File: config.mk
export PLATFORM = asap7
export DESIGN_NAME = pc_fetch_unit_flat
export DESIGN_NICKNAME = d
export VERILOG_FILES = /design/src/rtl/pc_fetch_if.sv /design/src/rtl/pc_fetch_unit.sv /design/src/flat_wrapper.sv
export SDC_FILE = /design/constraint.sdc
export NUM_CORES = 1
export LEC_CHECK = 0
export BUFFER_PORTS_ARGS = -buffer_cell BUFx4_ASAP7_75t_R
export CORE_ASPECT_RATIO = 1.4
export CORE_MARGIN = 1
export CORE_UTILIZATION = 46
export CORNER = BC
export CTS_BUF_LIST = BUFx16f_ASAP7_75t_R
export DETAILED_ROUTE_END_ITERATION = 16
export PLACE_DENSITY = 0.7
export SYNTH_ARGS = -nofsm -noshare
export SYNTH_HDL_FRONTEND = slang
export SYNTH_SLANG_ARGS = --single-unit
export TNS_END_PERCENT = 50
File: constraint.sdc
# times in ps, capacitances in fF
create_clock -name clk -period 272 [get_ports clk]
set_input_delay 27.2 -clock clk [delete_from_list [all_inputs] [get_ports clk]]
set_output_delay 27.2 -clock clk [all_outputs]
set_load 1 [all_outputs]
File: src/rtl/pc_fetch_if.sv
// Fetch-unit bus: branch-control redirect, i-cache read port and decode-side outputs.
// The fetch unit is the master; branch control, i-cache and decode form the slave side.
interface pc_fetch_if;
  logic [1:0]  pcmux_sel;
  logic        redirect_valid;
  logic [15:0] br_target;
  logic [15:0] trap_vector;
  logic        stall_in;
  logic        icache_read;
  logic [15:0] icache_addr;
  logic        icache_resp;
  logic [15:0] icache_rdata;
  logic        if_valid;
  logic [15:0] if_instr;
  logic [15:0] if_pc;
  logic [15:0] if_pc_plus2;
  logic [15:0] fetch_count;
  logic [15:0] redirect_count;

  modport master (
    input  pcmux_sel, redirect_valid, br_target, trap_vector, stall_in,
           icache_resp, icache_rdata,
    output icache_read, icache_addr, if_valid, if_instr, if_pc, if_pc_plus2,
           fetch_count, redirect_count
  );

  modport slave (
    output pcmux_sel, redirect_valid, br_target, trap_vector, stall_in,
           icache_resp, icache_rdata,
    input  icache_read, icache_addr, if_valid, if_instr, if_pc, if_pc_plus2,
           fetch_count, redirect_count
  );
endinterface

File: src/rtl/pc_fetch_unit.sv
// PC generation and single-entry instruction fetch with redirect/drain handling.
// Optional performance counters are built only when PC_FETCH_PERF_EN is defined.
//
// state | meaning
// FETCH | read request at pc, waiting for the i-cache response
// VALID | holding a fetched instruction until downstream accepts it
// DRAIN | finishing a read made stale by a redirect; then jump to pending target
module pc_fetch_unit #(
  parameter logic [15:0] RESET_PC = 16'h0000
) (
  input logic        clk,
  input logic        reset,
  pc_fetch_if.master bus
);

  typedef enum logic [1:0] {FETCH, VALID, DRAIN} state_t;

  state_t      state_q, state_d;
  logic [15:0] pc_q, pc_d;
  logic [15:0] pend_q, pend_d;
  logic [15:0] instr_q, if_pc_q, if_pc_plus2_q;
  logic [15:0] pc_plus2;
  logic [15:0] redir_target;
  logic        redir;
  logic        capture;

  assign pc_plus2     = pc_q + 16'd2;
  assign redir        = bus.redirect_valid &&
                        (bus.pcmux_sel == 2'b01 || bus.pcmux_sel == 2'b10);
  assign redir_target = (bus.pcmux_sel == 2'b01) ? {bus.br_target[15:1], 1'b0}
                                                 : {bus.trap_vector[15:1], 1'b0};

  always_ff @(posedge clk or posedge reset) begin
    if (reset) begin
      state_q       <= FETCH;
      pc_q          <= RESET_PC;
      pend_q        <= '0;
      instr_q       <= '0;
      if_pc_q       <= '0;
      if_pc_plus2_q <= '0;
    end else begin
      state_q <= state_d;
      pc_q    <= pc_d;
      pend_q  <= pend_d;
      if (capture) begin
        instr_q       <= bus.icache_rdata;
        if_pc_q       <= pc_q;
        if_pc_plus2_q <= pc_plus2;
      end
    end
  end

  always_comb begin
    state_d         = state_q;
    pc_d            = pc_q;
    pend_d          = pend_q;
    capture         = 1'b0;
    bus.icache_read = 1'b0;
    bus.icache_addr = pc_q;
    unique case (state_q)
      FETCH: begin
        bus.icache_read = 1'b1;
        if (redir) begin
          if (bus.icache_resp) begin
            pc_d = redir_target;
          end else begin
            pend_d  = redir_target;
            state_d = DRAIN;
          end
        end else if (bus.icache_resp) begin
          capture = 1'b1;
          pc_d    = pc_plus2;
          state_d = VALID;
        end
      end
      VALID: begin
        // a redirect wins over stall: the held instruction is on the wrong path
        if (redir) begin
          pc_d    = redir_target;
          state_d = FETCH;
        end else if (!bus.stall_in) begin
          state_d = FETCH;
        end
      end
      DRAIN: begin
        bus.icache_read = 1'b1;
        if (redir) pend_d = redir_target;
        if (bus.icache_resp) begin
          pc_d    = redir ? redir_target : pend_q;
          state_d = FETCH;
        end
      end
      default: state_d = FETCH;
    endcase
  end

  assign bus.if_valid    = (state_q == VALID);
  assign bus.if_instr    = instr_q;
  assign bus.if_pc       = if_pc_q;
  assign bus.if_pc_plus2 = if_pc_plus2_q;

`ifdef PC_FETCH_PERF_EN
  logic [15:0] fetch_cnt_q, redir_cnt_q;

  always_ff @(posedge clk or posedge reset) begin
    if (reset) begin
      fetch_cnt_q <= '0;
      redir_cnt_q <= '0;
    end else begin
      if (capture) fetch_cnt_q <= fetch_cnt_q + 16'd1;
      if (redir)   redir_cnt_q <= redir_cnt_q + 16'd1;
    end
  end

  assign bus.fetch_count    = fetch_cnt_q;
  assign bus.redirect_count = redir_cnt_q;
`else
  assign bus.fetch_count    = 16'h0000;
  assign bus.redirect_count = 16'h0000;
`endif

endmodule

File: src/flat_wrapper.sv
// flat-port wrapper written by rule: the top's interface ports become plain ports
module pc_fetch_unit_flat 
#(
  parameter logic [15:0] RESET_PC = 16'h0000
)
  (clk, reset, bus_pcmux_sel, bus_redirect_valid, bus_br_target, bus_trap_vector, bus_stall_in, bus_icache_resp, bus_icache_rdata, bus_icache_read, bus_icache_addr, bus_if_valid, bus_if_instr, bus_if_pc, bus_if_pc_plus2, bus_fetch_count, bus_redirect_count);
  pc_fetch_if bus_i ();
  input logic clk;
  input logic reset;
  input wire logic [$bits(bus_i.pcmux_sel)-1:0] bus_pcmux_sel;
  input wire logic [$bits(bus_i.redirect_valid)-1:0] bus_redirect_valid;
  input wire logic [$bits(bus_i.br_target)-1:0] bus_br_target;
  input wire logic [$bits(bus_i.trap_vector)-1:0] bus_trap_vector;
  input wire logic [$bits(bus_i.stall_in)-1:0] bus_stall_in;
  input wire logic [$bits(bus_i.icache_resp)-1:0] bus_icache_resp;
  input wire logic [$bits(bus_i.icache_rdata)-1:0] bus_icache_rdata;
  output wire logic [$bits(bus_i.icache_read)-1:0] bus_icache_read;
  output wire logic [$bits(bus_i.icache_addr)-1:0] bus_icache_addr;
  output wire logic [$bits(bus_i.if_valid)-1:0] bus_if_valid;
  output wire logic [$bits(bus_i.if_instr)-1:0] bus_if_instr;
  output wire logic [$bits(bus_i.if_pc)-1:0] bus_if_pc;
  output wire logic [$bits(bus_i.if_pc_plus2)-1:0] bus_if_pc_plus2;
  output wire logic [$bits(bus_i.fetch_count)-1:0] bus_fetch_count;
  output wire logic [$bits(bus_i.redirect_count)-1:0] bus_redirect_count;
  assign bus_i.pcmux_sel = bus_pcmux_sel;
  assign bus_i.redirect_valid = bus_redirect_valid;
  assign bus_i.br_target = bus_br_target;
  assign bus_i.trap_vector = bus_trap_vector;
  assign bus_i.stall_in = bus_stall_in;
  assign bus_i.icache_resp = bus_icache_resp;
  assign bus_i.icache_rdata = bus_icache_rdata;
  assign bus_icache_read = bus_i.icache_read;
  assign bus_icache_addr = bus_i.icache_addr;
  assign bus_if_valid = bus_i.if_valid;
  assign bus_if_instr = bus_i.if_instr;
  assign bus_if_pc = bus_i.if_pc;
  assign bus_if_pc_plus2 = bus_i.if_pc_plus2;
  assign bus_fetch_count = bus_i.fetch_count;
  assign bus_redirect_count = bus_i.redirect_count;
  pc_fetch_unit #(.RESET_PC(RESET_PC)) u_core (.clk(clk), .reset(reset), .bus(bus_i));
endmodule
# [After elaboration in Yosys (flattened, before gate mapping)]
# Index checks and enable logic that the tools add are counted.
[word_totals] register_bits=82 inputBits=55 out_inout_bits=98 word_cells=50
[classes] add_sub_neg=1 eq_ne=12 muxes=22 n_reduce_logical=9
[op_table] operator="16-bit 2-to-1 mux" count=9
[op_table] operator="16-bit case mux with 3 select lines" count=1
[op_table] operator="16-bit case mux with 2 select lines" count=1
[op_table] operator="16-bit by 2-bit adder with 16-bit output, second input constant" count=1
[op_table] operator="2-bit 2-to-1 mux" count=6
[op_table] operator="4-bit AND reduction" count=2
[op_table] operator="2-bit != test, second input constant" count=3
[op_table] operator="3-bit by 2-bit != test with 1-bit output, second input constant" count=2
[op_table] operator="2-bit case mux with 3 select lines" count=1
[op_table] operator="2-bit by 1-bit == test with 1-bit output, second input constant" count=2
[op_table] operator="2-bit == test, second input constant" count=2
[op_table] operator="1-bit 2-to-1 mux" count=4
[op_table] operator="2-bit by 1-bit != test with 1-bit output, second input constant" count=2
[op_table] operator="3-bit != test, second input constant" count=1
[op_table] operator="3-bit AND reduction" count=1
[op_table] operator="3-bit nonzero test" count=1
[op_table] operator="2-bit logical NOT" count=1
[op_table] operator="2-bit nonzero test" count=1
[op_table] operator="2-bit OR reduction" count=1
[op_table] operator="1-bit logical AND" count=1
[op_table] operator="1-bit logical OR" count=1

# [Depth between registers and ports, before layout]
[logic_depth] depth_word=6 depth_mapped=7 mapped_depth_nobuf=6

# [Worst setup path before layout]
# No wires, ideal clock.
[synth_timing] kind="reg2reg" startpoint="reg u_core.pc_q[2], in the netlist u_core.bus.icache_addr[2]" endpoint="reg u_core.pc_q[11], in the netlist u_core.bus.icache_addr[11]" setup_time_ps=5.9 arrival_time_ps=200.6 required_ps=266.1 path_slack_ps=65.5 path_stages_with_launch=7 path_buffers=1 period_less_slack_ps=206.5 path_cell_list="DFFASRHQNx1 -> OR4x1 -> BUFx6f -> OR4x1 -> OR3x1 -> OA211x2 -> OA211x2"
[synth_via] elab_chain_cells=4
[synth_rtl] element="start: declaration" line_no="pc_fetch_unit.sv:19" rtl="logic [15:0] pc_q, pc_d;"
[synth_rtl] element="start signal: assignment" line_no="pc_fetch_unit.sv:43" rtl="pc_q <= pc_d;"
[synth_rtl] element="16-bit by 2-bit adder with 16-bit output" line_no="pc_fetch_unit.sv:27" rtl="assign pc_plus2 = pc_q + 16'd2;"
[synth_rtl] element="16-bit 2-to-1 mux" line_no="pc_fetch_unit.sv:70" rtl="end else if (bus.icache_resp) begin"
[synth_rtl] element="16-bit 2-to-1 mux" line_no="pc_fetch_unit.sv:63" rtl="if (redir) begin"
[synth_rtl] element="16-bit case mux with 3 select lines" line_no="pc_fetch_unit.sv:60" rtl="unique case (state_q)"
# No other way between the ends. The select of a mux whose other input is x is not followed.
# A chain may end at the register's enable or synchronous reset.

# [Worst setup path in the final report]
[layout_timing] startpoint="reg u_core.state_q[0]" endpoint="reg u_core.pc_q[11], in the netlist u_core.bus.icache_addr[11]"
[layout_via] elab_chain_cells=3 word_cells_on_any_way=9 cone_classes="5 x eq/ne; 1 x mux; 3 x reduce/logical"
[layout_rtl] element="start: declaration" line_no="pc_fetch_unit.sv:18" rtl="state_t state_q, state_d;"
[layout_rtl] element="start signal: assignment" line_no="pc_fetch_unit.sv:42" rtl="state_q <= state_d;"
[layout_rtl] element="2-bit by 1-bit == test with 1-bit output, or another cell as far along" line_no="pc_fetch_unit.sv:60"
[layout_rtl] element="2-bit by 1-bit != test with 1-bit output (no line), or another cell as far along"
[layout_rtl] element="4-bit AND reduction (no line)"
# Several ways; a longest one is shown, not always the timed one.

==> flow_summary.ini <==
[floorplanning]
dieArea_um2 = 210
die_h_um = 16.8
io_pins = 153
die_w_um = 12.5
initial_utilization = 0.469
core_area_um2 = 153
rows = 54

[clock_tree]
clk_path_buf_depth = 2
cts_sinks = 81
ctsResizeCount = 0
cts.root.buffer_cell = BUFx16f
cts-buffers-inserted = 9
clk_latency_ps = 39
hold_buffers = 0
cts_setup_buffers = 0
cts_tree = built
htreeDepth = 3
cts.clk_slew.worst_paths_ps = 9

[critical_path]
cp-end-kind = flip-flop
r2r_slack_ps = 42
timing.rr.start = u_core.state_q[0]$_DFFE_PP0P_
r2r_cells = 6
startpoint_type = flip-flop
crit_end = u_core.bus.icache_addr[11]$_DFFE_PP0P_
critPathMaxStageDelay_ps = 63
critPathKind = reg -> reg
worst_path_max_delay_cell = DFFASRHQNx1
r2r-end = u_core.bus.icache_addr[11]$_DFFE_PP0P_
crit_fanout = 9
critical_path.most_common_cell = INVx1
setup.worst_path.start = u_core.state_q[0]$_DFFE_PP0P_
crit_chain = INVx1 > NAND2x1 > INVx1 > AO21x1 > AO211x2 > OA211x2
cp.required_ps = 294
arrival_ps = 252

[pwr]
ir_drop_v = 0.00958
cellLeakagePower_nw = 47.8
power_density_mw_per_mm2 = 26600
power_mw = 2.43

[synth]
synth_compound_area_frac = 0.233
yosys.area_share.simple = 0.191
synth_fa_ha_area_frac = 0
yosysSeqAreaShare = 0.429
synth_xor_area_frac = 0.0224
syn_avg_cell_area_um2 = 0.133
ys_seq_elements = 81
synth_cells = 540
synth_comb_area_leader = compound AO/OA/AOI/OAI gates
synthDistinctLibCells = 38
synth_area_um2 = 71.6
ys_warn_count = 1

[final_layout]
drive_above_1_share = 0.378
syn_to_final_growth_pct = 27.6
antenna_cells = 0
post-route-util = 0.598
final_nets = 782
stdcell_area_um2 = 91.3

[placement]
numPortBuffers = 118
dpl_cell_area_um2 = 88.0
hpwl_um = 1270
gp_congestion = 0.552

[sta]
setup_viol = 0
drv_slew = 0
hold_slack_ps = 4.38
fin_crit_ps = 230
relSlewSlack = 0.716
hold_viol_final = 0
grt_setup_unrepaired = false
fin_skew_ps = 3.83
setup_tns_ps = 0
fmax_mhz = 4350
worst_slew_pin_slew_ps = 90.9
min_period_over_period = 0.845

[drt]
antenna_left = 0
remaining_drc_errors = 0
routed-via-count = 5484
initialDrtViolationCount = 181
wl_um = 1630
via_per_inst = 6.54
first_pass_iters = 4
wl_per_cell_um = 1.94

[grt]
grt_pass1_vias = 5146
grt_max_degree = 49
grt_use_total = 0.0939
grt_first_pass_wirelength_um = 2570
grt_overflow = 0

[run]
maxCapViolations = 0

[outcome]
status = finished clean

[hold_path]
min_path_type = in -> async
per-stage QoR:
stage	worst slack (ps)	std cells
6_report	42.2	839
2_1_floorplan	65.5	651
5_1_grt	33.2	839
4_1_cts	43.0	839
3_3_place_gp	44.1	824
3_5_place_dp	44.2	824
worst min path at each step:
stage               cells after the start                                endpoint                                   start  slack [ps]
finish                                  2     u_core.bus.if_instr[15]$_DFFE_PP0P_                                   reset           4
global route                            2     u_core.bus.if_instr[15]$_DFFE_PP0P_                                   reset           4
CTS                                     2     u_core.bus.if_instr[15]$_DFFE_PP0P_                                   reset           4
detailed placement                      1  u_core.bus.if_pc_plus2[12]$_DFFE_PP0P_  u_core.bus.if_pc_plus2[12]$_DFFE_PP0P_          39
global placement                        1  u_core.bus.if_pc_plus2[12]$_DFFE_PP0P_  u_core.bus.if_pc_plus2[12]$_DFFE_PP0P_          39
floorplan                               2           u_core.state_q[1]$_DFFE_PP0P_                         bus_icache_resp          34
power by group:
group / leakage [nW] / switching [mW] / internal (mW) / total (mW)
Sequential: 9.75 / 0.113 / 0.708 / 0.821
Clock: 3.21 / 0.194 / 0.309 / 0.504
Combinational: 34.8 / 0.462 / 0.638 / 1.10
Total: 47.8 / 0.769 / 1.66 / 2.43
layout by cell type, fill, tap and decap left out, drive strengths merged, types with 4 or more instances in the layout:
cell type	synthesis	routed
AND2	22	22
AND3	25	25
AND4	5	5
AO21	28	28
AO221	4	4
AOI22	4	4
BUF	67	141
DFFASRHQN	81	81
INV	87	93
NAND2	23	23
OA21	61	61
OA211	8	8
OA22	5	5
OAI21	5	5
OAI22	4	4
OR2	8	8
OR3	55	55
OR4	8	8
TIEHI	1	81
TIELO	1	32
XNOR2	8	8
kinds of logic after synthesis:
kind of cell	count (synthesis)
other	2
AND/OR/NAND/NOR	152
buffers and inverters	154
flip-flops	81
AO/OA/AOI/OAI	141
XOR/XNOR	10
synthesized netlist by cell type (all sizes together):
cell type	n	area, µm²
OAI21	5	0.583
AO222	3	0.525
AOI22	4	0.583
DFFASRHQN	81	30.7
AOI211	3	0.525
OA22	5	0.729
AND3	25	2.19
INV	87	3.81
TIELO	1	0.0437
OA211	8	0.933
OR3	55	4.81
OA31	3	0.656
OA33	1	0.146
OAI22	4	0.583
AND4	5	0.510
NAND2	23	2.01
OR2	8	0.700
NOR2	3	0.262
AO31	3	0.700
OA222	1	0.175
NAND3	1	0.160
XOR2	2	0.321
AO32	1	0.117
OR5	1	0.117
BUF	67	5.04
TIEHI	1	0.0437
OA21	61	6.23
AND2	22	1.92
AO22	1	0.131
OR4	8	0.816
AO221	4	0.583
AO211	3	0.700
AOI21	3	0.350
AO21	28	2.45
XNOR2	8	1.28
NOR3	1	0.160
state kept, by name, indices dropped and copies added, names as in the netlist:
register,flops
u_core.bus.icache_addr,16
u_core.state_q,2
u_core.bus.if_pc,15
u_core.bus.if_pc_plus2,16
u_core.pend_q,16
u_core.bus.if_instr,16
layer usage:
layer | part of all wire | wire length (µm) | global-route usage
M4 | 0.082 | 133 | 0.0258
M5 | 0.047 | 76 | 0.0325
M7 | 0 | 0 | 0
M3 | 0.51 | 834 | 0.198
M6 | 0 | 0 | 0
M2 | 0.36 | 584 | 0.202
worst max-delay path: cells and delay by family (launching register included):
family	cells	cell delay, ps
compound gates	3	81
flops	1	63
buf+inv	2	50
simple gates	1	18
area by class of cell:
type                    count  area (µm²)
multi-input cells         303        32.0
flip-flops and latches     81        30.7
clock buffers               9        2.89
tie cells                 113        4.94
fillers                   819        61.4
clock inverters             6       0.423
well taps                 108        3.15
repair buffers            132        13.4
inverters                  87        3.82
No activity file was read; power rests on OpenSTA's default activity.
